File: config.mk
export PLATFORM = asap7
export DESIGN_NAME = alu_arbiter
export DESIGN_NICKNAME = d
export VERILOG_FILES = /design/src/rtl/alu_arbiter.sv
export SDC_FILE = /design/constraint.sdc
export NUM_CORES = 1
export LEC_CHECK = 0
export BUFFER_PORTS_ARGS = -buffer_cell BUFx2_ASAP7_75t_R
export CORE_MARGIN = 2.5
export CORE_UTILIZATION = 50
export CORNER = TC
export DETAILED_ROUTE_END_ITERATION = 7
export PLACE_DENSITY = 0.86
export SLEW_MARGIN = 15
export SYNTH_ARGS = -nofsm -noshare
export SYNTH_HDL_FRONTEND = slang
export SYNTH_SLANG_ARGS = --single-unit
File: constraint.sdc
# times in ps, capacitances in fF
create_clock -name i_clk -period 345 [get_ports i_clk]
set_clock_uncertainty 10 [all_clocks]
set_input_delay 34.5 -clock i_clk [delete_from_list [all_inputs] [get_ports i_clk]]
set_output_delay 34.5 -clock i_clk [all_outputs]
set_load 1 [all_outputs]
File: src/rtl/alu_arbiter.sv
// Round-robin arbiter that shares one pipelined ALU between two requesters.
// One operation is in flight at a time. Its result is returned on a
// valid/ready channel and tagged with the id of the requester that issued it.
module alu_arbiter #(
  parameter int BITS    = 8,
  parameter int ALU_LAT = 2,
  parameter int CNT_W   = 8
) (
  input  logic             i_clk,
  input  logic             i_rst,
  input  logic             i_req0_valid,
  output logic             o_req0_ready,
  input  logic [BITS-1:0]  i_req0_a,
  input  logic [BITS-1:0]  i_req0_b,
  input  logic [1:0]       i_req0_op,
  input  logic             i_req1_valid,
  output logic             o_req1_ready,
  input  logic [BITS-1:0]  i_req1_a,
  input  logic [BITS-1:0]  i_req1_b,
  input  logic [1:0]       i_req1_op,
  output logic [BITS-1:0]  o_alu_a,
  output logic [BITS-1:0]  o_alu_b,
  output logic [1:0]       o_alu_op,
  input  logic [BITS-1:0]  i_alu_out,
  input  logic [3:0]       i_alu_status,
  output logic             o_rsp_valid,
  input  logic             i_rsp_ready,
  output logic             o_rsp_id,
  output logic [BITS-1:0]  o_rsp_out,
  output logic [3:0]       o_rsp_status,
  output logic             o_busy,
  output logic [CNT_W-1:0] o_err_cnt
);

  localparam int LAT_W = $clog2(ALU_LAT + 1);

  typedef enum logic [1:0] {
    S_IDLE = 2'd0,
    S_WAIT = 2'd1,
    S_RESP = 2'd2
  } state_t;

  state_t             state_q, state_d;
  logic               last_q;
  logic [LAT_W-1:0]   cnt_q;
  logic               grant;
  logic               accept;
  logic               capture;
  logic               deliver;

  // On a tie the requester that was not granted last time wins.
  // last_q resets to 1 so that requester 0 wins the first tie.
  always_comb begin
    // NOTE: every signal assigned in this block gets a default first, so no latch is inferred.
    state_d      = state_q;
    grant        = 1'b0;
    o_req0_ready = 1'b0;
    o_req1_ready = 1'b0;
    capture      = 1'b0;
    deliver      = 1'b0;

    if (i_req0_valid && i_req1_valid) begin
      grant = ~last_q;
    end else begin
      grant = i_req1_valid;
    end

    case (state_q)
      S_IDLE: begin
        if (i_rst && (i_req0_valid || i_req1_valid)) begin
          o_req0_ready = ~grant;
          o_req1_ready = grant;
          state_d      = S_WAIT;
        end
      end
      S_WAIT: begin
        if (cnt_q == LAT_W'(1)) begin
          capture = 1'b1;
          state_d = S_RESP;
        end
      end
      S_RESP: begin
        if (i_rsp_ready) begin
          deliver = 1'b1;
          state_d = S_IDLE;
        end
      end
      default: state_d = S_IDLE;
    endcase
  end

  assign accept = o_req0_ready | o_req1_ready;
  assign o_busy = (state_q != S_IDLE);

  // NOTE: sequential state uses non-blocking assignments only, so every flop samples pre-edge values.
  always_ff @(posedge i_clk) begin
    if (!i_rst) begin
      state_q <= S_IDLE;
    end else begin
      state_q <= state_d;
    end
  end

  // Operand issue, arbitration history and the latency counter.
  always_ff @(posedge i_clk) begin
    if (!i_rst) begin
      o_alu_a  <= '0;
      o_alu_b  <= '0;
      o_alu_op <= '0;
      o_rsp_id <= 1'b0;
      last_q   <= 1'b1;
      cnt_q    <= '0;
    end else if (accept) begin
      o_alu_a  <= grant ? i_req1_a  : i_req0_a;
      o_alu_b  <= grant ? i_req1_b  : i_req0_b;
      o_alu_op <= grant ? i_req1_op : i_req0_op;
      o_rsp_id <= grant;
      last_q   <= grant;
      cnt_q    <= LAT_W'(ALU_LAT);
    end else if (state_q == S_WAIT) begin
      cnt_q <= cnt_q - LAT_W'(1);
    end
  end

  // Response capture, hold, and the saturating error counter.
  always_ff @(posedge i_clk) begin
    if (!i_rst) begin
      o_rsp_valid  <= 1'b0;
      o_rsp_out    <= '0;
      o_rsp_status <= '0;
      o_err_cnt    <= '0;
    end else begin
      if (capture) begin
        o_rsp_valid  <= 1'b1;
        o_rsp_out    <= i_alu_out;
        o_rsp_status <= i_alu_status;
      end else if (deliver) begin
        o_rsp_valid <= 1'b0;
      end

      if (deliver && o_rsp_status[0] && (o_err_cnt != {CNT_W{1'b1}})) begin
        o_err_cnt <= o_err_cnt + CNT_W'(1);
      end
    end
  end

endmodule
# == Yosys cells after proc, flatten, opt, wreduce, memory -nomap -nowiden ==
# Index checks and enable logic that the tools add are counted.
# op_classes
eq_ne,7
mux,20
bitwise_logic,4
addsub,2
n_reduce_logical,11
# op_table
cell,count
$mux W8,2
$mux W2,6
$mux W1,11
$add A8 B1 Y8 const B,1
$ne A8 B8 Y1 const B,1
$ne A2 B2 Y1 const B,3
$pmux W2 S3,1
$reduce_bool A2 Y1,3
$eq A2 B1 Y1 const B,2
$logic_and A1 B1 Y1,4
$not A1 Y1,3
$reduce_and A3 Y1,1
$eq A2 B2 Y1 const B,1
$logic_not A2 Y1,1
$reduce_or A2 Y1,1
$sub A2 B1 Y2 const B,1
$logic_or A1 B1 Y1,1
$or A1 B1 Y1,1
# word_totals
wordCells,56
output_inout_bits,43
register_bits,45

# == Logic depth before layout (Yosys ltp) ==
# Gate-level depths: netlist of the first run.
# logic_depth
ltp_word,7
mapped_depth,7

# == Least setup slack after synthesis of the first run ==
# No wires, ideal clock.
# synth_path
path_kind,register to register
startpoint,reg o_err_cnt[0]
endpoint,reg o_err_cnt[6]
setup_slack_ps,77.9
path_stages_with_launch,5
period_less_slack_ps,267.1
setup_ps,6.8
path_buffers,0
arrival_ps,250.3
cell_sequence,DFFHQNx1 OR4x1 OR5x1 OR4x1 OA211x2
# synth_between
elab_chain_len,2
elab_cells_between_ends,3
cone_classes,1 x add/sub; 1 x eq/ne; 1 x reduce/logical
# synth_rtl
element,line,rtl
from (decl),32,output logic [CNT_W-1:0] o_err_cnt
from (signal assigned),142,o_err_cnt <= o_err_cnt + CNT_W'(1);
"parallel branches: the longest is 2 deep, another holds $add A8 B1 Y8",n/a,
# Parallel ways; which one is timed is not known.
# A chain may end at the register's enable or synchronous reset.

# == Worst setup path in the final report of the first run ==
# layout_path
startpoint,reg state_q[1]
endpoint,out o_req0_ready
# layout_between
elab_chain_len,2
# layout_rtl
element,line,rtl
from (decl),43,"state_t state_q, state_d;"
from (signal assigned),100,state_q <= state_d;
$logic_not A2 Y1,68,case (state_q)
$mux W1,68,
to (decl),12,"output logic o_req0_ready,"
# Every way passes these cells.

==> flow_summary.toml, run 1 <==
[placed_design]
hpwl_um = 633
placed_cell_area_um2 = 38.6
dp.cells = 390
port_buffers = 95
gp_routability_congestion = 0.539

[routing]
ant_nets = 0
wirelength_um = 839
viasPerCell = 6.31
drcViolationCount = 0
drt_iter0_drc = 140
vias = 2734
dr.pass1.iters = 4
routedWlPerCell_um = 1.94

[synth]
avgSynthCellArea_um2 = 0.124
ys_seq_elements = 45
yosysSeqAreaShare_pct = 42.5
yosysWarnings = 1
yosysTopAreaCell = "DFFHQNx1"
synthCells = 250
syn-num-nets = 303
ys_types = 25
yosysTopAreaCellShare_pct = 42.5
synthTopCellsByArea = "DFFHQNx1 (42%), OA211x2 (12%), AO21x1 (7.9%)"
synthesis.area_um2 = 30.9

[floorplanning]
die_h_um = 12.9
num_io_pins = 96
core-area_um2 = 58.8
start_util_pct = 52.5
rows = 28
dieArea_um2 = 165
fp.dieW_um = 12.9

[clock_network]
cts_sinks = 45
path_clk_slew_ps = 41
clkLatencyLatePin_ps = 55
cts_tree = "done"
ctsHtreeMaxLevel = 2
root_buffer = "BUFx2"
ctsLongestPathBuffers = 2
cts_made_buffers = 5

[layout]
final_util_pct = 71.5
final_area_um2 = 42.0
area_delta_synth_final_pct = 36.1
fin_nets = 429
final_cell_mix = "BUFx2 (134), INVx1 (45), DFFHQNx1 (44)"
num_antenna_cells = 0
fill_cells = 336
final_common_cell = "BUFx2"
final_layout_size_suffix_gt1_share_pct = 51.2
fin_cells = 433

[timing]
hold_viol_final = 0
max_freq_ghz = 3.04
fin_setup_tns_ps = 0
slew_headroom_pct = 62.3
setup_viol = 0
fin_crit_sh_pct = 95.3
drv_slew = 0
rsz0062_at_grt = "false"
worstMarginPinSlew_ps = 121
min_period_ps = 329

[global_route]
grt_util_all_layers_pct = 5.85
grt_max_degree = 41
grt-ovfl-total = 0
grt_pass1_wl_um = 1250
grt_pass1_vias = 2523

[worst_setup_path]
r2r_slack_ps = 58
reg2reg_from = "state_q[1]"
max_stage_delay_ps = 77
start_kind = "register"
ff2ff_path_depth = 6
crit_fanout = 16
critPathKind = "reg2out"
cpLargestDelayFamily = "simple AND/OR/NAND/NOR gates"
worstPathArrival_ps = 284
crit_buf_inv = 1
crit_path_end_kind = "primary output"
path_cells = "OA211x2, AND2x2, AND2x2, BUFx2"
r2r_end = "o_alu_a[0]"
crit_required_ps = 301
slowest_stage = "DFFHQNx2"
crit_top_cell = "AND2x2"

[power]
pwr_density_cell_nw_per_um2 = 8250
ir_drop_mv = 2.26
total_power_mw = 0.347
p_leak_nw = 38.7

[status]
outcome = "finished clean"

[hold_path]
holdCritStartpoint = "i_req0_b[7]"
hold_path.class = "in2reg"
hold_end = "o_alu_b[7]"
hold_depth = 3

[run]
maxCapViolCount = 0
-- registers in the layout, indices dropped and copies added (netlist names) --
register,flops
o_alu_a,8
o_alu_b,8
o_err_cnt,8
o_rsp_out,8
o_rsp_status,4
cnt_q,2
o_alu_op,2
state_q,2
last_q,1
o_rsp_id,1
o_rsp_valid,1
-- cell type report --
class                      instances  area, um^2  share of cell area (%)
clock buffer                       8       0.846                    2.01
timing repair buffer             135        9.94                    23.7
multi-input combinational        143        14.4                    34.4
inverter                          46        2.03                    4.82
tap                               56        1.63                    3.89
sequential                        45        13.1                    31.3
-- Yosys cell counts (all sizes together) --
cell    number
AND2         4
AND3        18
AND4         4
AND5         1
AO21        28
AO221        4
AOI21        4
AOI221       1
BUF         16
DFFHQN      45
INV         46
NAND2       15
NOR2         6
OA21        11
OA211       31
OAI21        1
OR3          5
OR4          8
OR5          1
XNOR2        1
-- layer usage --
layer / GRT usage, % / vias up / share of wire [%] / wire, um
M1: - / 1113 / - / -
M2: 10.9 / 1359 / 33 / 277
M3: 10.3 / 211 / 42 / 350
M4: 4.98 / 51 / 18 / 149
M5: 2.80 / 0 / 7.3 / 61
M6: 0 / 0 / 0 / 0
M7: 0 / - / 0 / 0
-- worst max path at each step --
stage / slack (ps) / from / end / depth (start not counted)
after detailed placement: 61 / state_q[1] / o_alu_a[0] / 5
final: 16 / state_q[1] / o_req0_ready / 4
after global routing: 5 / state_q[1] / o_req0_ready / 4
after global placement: 66 / state_q[1] / o_alu_a[0] / 5
after floorplan: 78 / o_err_cnt[0] / o_err_cnt[6] / 4
after CTS: 4 / state_q[1] / o_req0_ready / 4
-- tightest hold or removal path, stage by stage --
cell and delay [ps]:
BUFx2 15, AO21x1 19, OA21x2 23
-- kinds of logic (layout without fill, tap and decap cells) --
logic type             count (synthesis)  count (layout)  share of synthesized area (%)
XOR/XNOR                               1               1                          0.519
AO/OA/AOI/OAI                         80              80                           27.7
AND/OR/NAND/NOR                       62              62                           18.5
buffers and inverters                 62             189                           10.8
flip-flops                            45              45                           42.5
-- per-stage QoR --
step                worst slack, ps  hold slack [ps]
floorplan                      77.9             36.3
global placement               65.9             47.6
detailed placement             61.4             48.8
CTS                            4.36            0.104
global route                   4.68            0.135
finish                         16.4             3.69
-- repair_timing --
item / in CTS / in global routing
endpoints found under the hold margin: 19 / 9
hold buffers: 23 / 9
setup endpoints to repair: 1 / 1
cloned: 0 / 0
gates resized for setup: 1 / 0
setup buffers: 0 / 3
-- power breakdown --
part | internal, mW | switching, mW
combinational | 0.0450 | 0.0356
clock | 0.0418 | 0.0490
sequential | 0.169 | 0.00586
total | 0.256 | 0.0904
(Power assumes the default switching activity.)
==> run 2: changes to the inputs <==
--- a/config.mk
+++ b/config.mk
@@ -5,12 +5,15 @@
 export SDC_FILE = /design/constraint.sdc
 export NUM_CORES = 1
 export LEC_CHECK = 0
+export ABC_CLOCK_PERIOD_IN_PS = 345
 export BUFFER_PORTS_ARGS = -buffer_cell BUFx2_ASAP7_75t_R
 export CORE_MARGIN = 2.5
 export CORE_UTILIZATION = 50
 export CORNER = TC
+export CTS_BUF_LIST = BUFx8_ASAP7_75t_R
 export DETAILED_ROUTE_END_ITERATION = 7
 export PLACE_DENSITY = 0.86
+export RECOVER_POWER = 100
 export SLEW_MARGIN = 15
 export SYNTH_ARGS = -nofsm -noshare
 export SYNTH_HDL_FRONTEND = slang
==> flow_summary.toml, run 2 (synthesis gave the netlist of run 1 again) <==
[worst_setup_path]
path_cells = "OA211x2, AND2x2, AND2x2, BUFx2"
cp.depth = 4
reg2reg_from = "state_q[1]"
critPathKind = "reg2out"
ff2ff_path_depth = 5
r2r_end = "o_alu_a[0]"
crit_path_end_kind = "primary output"
start_kind = "register"
crit_buf_inv = 1
crit_top_cell = "AND2x2"
r2r_slack_ps = 56
slowest_stage = "DFFHQNx1"
max_stage_delay_ps = 77
crit_fanout = 16
crit_required_ps = 301
worstPathArrival_ps = 286
cpLargestDelayFamily = "flip-flops"

[global_route]
grt_pass1_vias = 2382
grt_max_degree = 41
grt-ovfl-total = 0
grt_pass1_wl_um = 1190
grt_util_all_layers_pct = 5.61

[layout]
final_layout_size_suffix_gt1_share_pct = 46.0
final_util_pct = 67.8
area_delta_synth_final_pct = 29.1
final_cell_mix = "BUFx2 (101), INVx1 (47), DFFHQNx1 (45)"
fin_nets = 398
fill_cells = 351
num_antenna_cells = 0
final_common_cell = "BUFx2"

[power]
p_sw_mw = 0.0896
ir_drop_mv = 2.45
p_leak_nw = 36.2
p_int_mw = 0.263
clockPowerShare_pct = 28.9
pwr_density_cell_nw_per_um2 = 8840
seqPwrFrac_pct = 50.3
swShare_pct = 25.4
p_comb_share_pct = 20.8

[run]
maxCapViolCount = 0

[routing]
ant_nets = 0
wirelength_um = 778
routedWlPerCell_um = 1.94
dr.pass1.iters = 4
drcViolationCount = 0
viasPerCell = 6.36
wl_m4_um = 144
wl_m2_um = 269
vias = 2557
drt_iter0_drc = 112
routed.top_layer = "M5"
dr_wl_m3_um = 306

[timing]
setup_viol = 0
whs_ps = 2.69
slew_headroom_pct = 62.4
rsz0062_at_grt = "false"
max_freq_ghz = 3.02
fin_crit_sh_pct = 95.8
hold_viol_final = 0
min_period_ps = 331
drv_slew = 0
worstMarginPinSlew_ps = 120
fin_setup_tns_ps = 0

[hold_path]
hold_path.class = "in2reg"
hold_end = "o_alu_op[0]"
hold_depth = 2
holdCritStartpoint = "i_req0_op[0]"

[floorplanning]
die_h_um = 12.9
num_io_pins = 96
start_util_pct = 52.5
fp.dieW_um = 12.9
core-area_um2 = 58.8
rows = 28
dieArea_um2 = 165

[status]
outcome = "finished clean"

[placed_design]
port_buffers = 95
gp_routability_congestion = 0.539
hpwl_um = 633

[clock_network]
ctsHtreeMaxLevel = 2
ctsLongestPathBuffers = 2
path_clk_slew_ps = 16
cts_tree = "done"
root_buffer = "BUFx8"
cts_sinks = 45
clkLatencyLatePin_ps = 48
cts_made_buffers = 5
run 2: cell types whose count changed in the layout (fill, tap and decap cells not counted), sizes merged:
cell  delta
INV      +3
BUF     -34
run 2: routing by layer:
layer / vias to the layer above / GRT usage (%)
M1: 1051 / -
M2: 1271 / 10.6
M3: 185 / 9.30
M4: 50 / 5.46
M5: 0 / 2.67
M6: 0 / 0
M7: - / 0
run 2: through the flow:
step | worst slack, ps | area [um^2] | std cells | power (mW)
after floorplan | 77.9 | 30.9 | 250 | 0.231
after global placement | 65.9 | 38.6 | 390 | 0.255
after detailed placement | 61.4 | 38.6 | 390 | 0.256
after CTS | 13.2 | 39.7 | 399 | 0.354
after global routing | 2.90 | 39.9 | 402 | 0.363
final | 14.4 | 39.9 | 402 | 0.352
run 2: worst max-delay path by stage:
stage               slack [ps]            to          from
floorplan                   78  o_err_cnt[6]  o_err_cnt[0]
global route                 3  o_req0_ready    state_q[1]
CTS                         13  o_req0_ready    state_q[1]
finish                      14  o_req0_ready    state_q[1]
detailed placement          61    o_alu_a[0]    state_q[1]
global placement            66    o_alu_a[0]    state_q[1]
run 2: layout make-up:
| type | instances | area (um^2) | share of cell area (%) |
|---|---|---|---|
| multi-input cells | 143 | 14.4 | 36.2 |
| flip-flops and latches | 45 | 13.1 | 32.9 |
| repair buffers | 104 | 7.63 | 19.1 |
| inverters | 46 | 2.01 | 5.05 |
| well taps | 56 | 1.63 | 4.10 |
| clock buffers | 5 | 0.875 | 2.19 |
| clock inverters | 3 | 0.160 | 0.402 |
run 2: power groups by stage:
stage               sequential (mW)  combinational [mW]  clock, mW
floorplan                     0.181              0.0496          0
global route                  0.177              0.0777      0.108
CTS                           0.177              0.0737      0.102
detailed placement            0.183              0.0732          0
finish                        0.177              0.0732      0.102
global placement              0.182              0.0727          0
run 2: what timing repair did:
action,CTS,global route
gates resized for setup,0,0
endpoints found under the hold margin,1,3
hold buffers,1,3
setup buffers,0,0
==> run 3: changes to the inputs <==
--- a/config.mk
+++ b/config.mk
@@ -5,7 +5,7 @@
 export SDC_FILE = /design/constraint.sdc
 export NUM_CORES = 1
 export LEC_CHECK = 0
-export ABC_CLOCK_PERIOD_IN_PS = 345
+export ABC_CLOCK_PERIOD_IN_PS = 420
 export BUFFER_PORTS_ARGS = -buffer_cell BUFx2_ASAP7_75t_R
 export CORE_MARGIN = 2.5
 export CORE_UTILIZATION = 50
==> constraint.sdc (replaced) <==
# times in ps, capacitances in fF
create_clock -name i_clk -period 420 [get_ports i_clk]
set_clock_uncertainty 10 [all_clocks]
set_input_delay 42 -clock i_clk [delete_from_list [all_inputs] [get_ports i_clk]]
set_output_delay 42 -clock i_clk [all_outputs]
set_load 1 [all_outputs]
==> flow_summary.toml, run 3 (synthesis gave the netlist of run 1 again) <==
[worst_setup_path]
r2r_slack_ps = 131
critPathKind = "reg2out"
start_kind = "register"
crit_path_end_kind = "primary output"
worstPathArrival_ps = 305
ff2ff_path_depth = 5
crit_required_ps = 368
reg2reg_from = "state_q[1]"
crit_fanout = 16
r2r_end = "o_alu_a[2]"

[clock_network]
cts_sinks = 45
cts_resized = 0
cts_setup_buffers = 0
cts_made_buffers = 5
ctsLongestPathBuffers = 2
ctsHtreeMaxLevel = 2
clkLatencyLatePin_ps = 48
cts_tree = "done"
hold_buffers = 0
root_buffer = "BUFx8"
path_clk_slew_ps = 16

[layout]
fin_cells = 395
fin_nets = 392
final_layout_size_suffix_gt1_share_pct = 44.5
final_common_cell = "BUFx2"
area_delta_synth_final_pct = 27.6
final_util_pct = 67.0
num_antenna_cells = 0
final_cell_mix = "BUFx2 (97), INVx1 (47), DFFHQNx1 (45)"

[power]
seqPwrFrac_pct = 50.3
p_int_mw = 0.222
ir_drop_mv = 1.91
p_leak_nw = 35.8
clockPowerShare_pct = 30.1
swShare_pct = 24.2
p_sw_mw = 0.0707
pwr_density_cell_nw_per_um2 = 7420
p_comb_share_pct = 19.7

[global_route]
grt_util_all_layers_pct = 5.75
grt_max_degree = 41
grt-ovfl-total = 0
grt_pass1_vias = 2369
grt_pass1_wl_um = 1230

[hold_path]
holdCritStartpoint = "i_req1_op[0]"
hold_depth = 2
hold_end = "o_alu_op[0]"
hold_path.class = "in2reg"

[floorplanning]
rows = 28
dieArea_um2 = 165
start_util_pct = 52.5
core-area_um2 = 58.8
fp.dieW_um = 12.9
die_h_um = 12.9
num_io_pins = 96

[timing]
worstMarginPinSlew_ps = 116
hold_viol_final = 0
fin_crit_sh_pct = 84.9
fin_setup_tns_ps = 0
max_freq_ghz = 2.80
min_period_ps = 357
drv_slew = 0
setup_viol = 0
rsz0062_at_grt = "false"
slew_headroom_pct = 63.8

[placed_design]
hpwl_um = 650
port_buffers = 95
dp.cells = 388
gp_routability_congestion = 0.544

[routing]
vias = 2557
wirelength_um = 792
drcViolationCount = 0
routedWlPerCell_um = 2.01
viasPerCell = 6.47
wl_m4_um = 155
wl_m2_um = 272
ant_nets = 0
dr.pass1.iters = 4
routed.top_layer = "M5"
drt_iter0_drc = 106
dr_wl_m3_um = 313

[status]
outcome = "finished clean"

[run]
maxCapViolCount = 0
==> run 3: cell types whose count changed in the layout (fill, tap and decap cells not counted), sizes merged <==
cell	delta
INV	-2
BUF	-5
==> run 3: power by group through the flow <==
stage                     sequential (mW)  combinational, mW  clock (mW)
after CTS                           0.147             0.0586      0.0890
after floorplan                     0.149             0.0407           0
after detailed placement            0.151             0.0583           0
after global routing                0.147             0.0612      0.0934
after global placement              0.151             0.0578           0
final                               0.147             0.0575      0.0879
==> run 3: critical path, cell delays in order (launching register included) <==
cell and delay, ps:
DFFHQNx1 92, OAI21x1 79, NOR2x1 49, BUFx2 33
==> run 3: per-layer routing <==
| metal | vias up | track usage, % |
|---|---|---|
| M7 | - | 0 |
| M6 | 0 | 0 |
| M5 | 0 | 2.31 |
| M4 | 47 | 5.83 |
| M3 | 195 | 9.59 |
| M2 | 1277 | 11.0 |
| M1 | 1038 | - |
==> run 3: worst max path at each step <==
stage	from	depth (start not counted)	slack, ps	to
2_1_floorplan	o_err_cnt[0]	4	153	o_err_cnt[6]
3_3_place_gp	i_req0_valid	5	134	o_req0_ready
3_5_place_dp	i_req0_valid	5	127	o_req0_ready
4_1_cts	last_q	3	76	o_req0_ready
5_1_grt	last_q	3	49	o_req1_ready
6_report	last_q	3	63	o_req1_ready
==> run 3: per-stage QoR <==
step	hold slack [ps]	worst slack, ps	power [mW]	instance area (um^2)
after CTS	7.94	75.7	0.295	39.5
after floorplan	43.8	153	0.190	30.9
after global placement	47.5	134	0.209	38.4
after detailed placement	49.0	127	0.209	38.4
final	8.51	63.3	0.292	39.4
after global routing	7.00	49.5	0.302	39.4
==> run 3: layout make-up <==
class	count	area (um^2)
fill	345	19.4
multi-input combinational	143	14.4
sequential	45	13.1
timing repair buffer	98	7.16
inverter	46	2.01
tap	56	1.63
clock buffer	6	1.05
clock inverter	1	0.0437
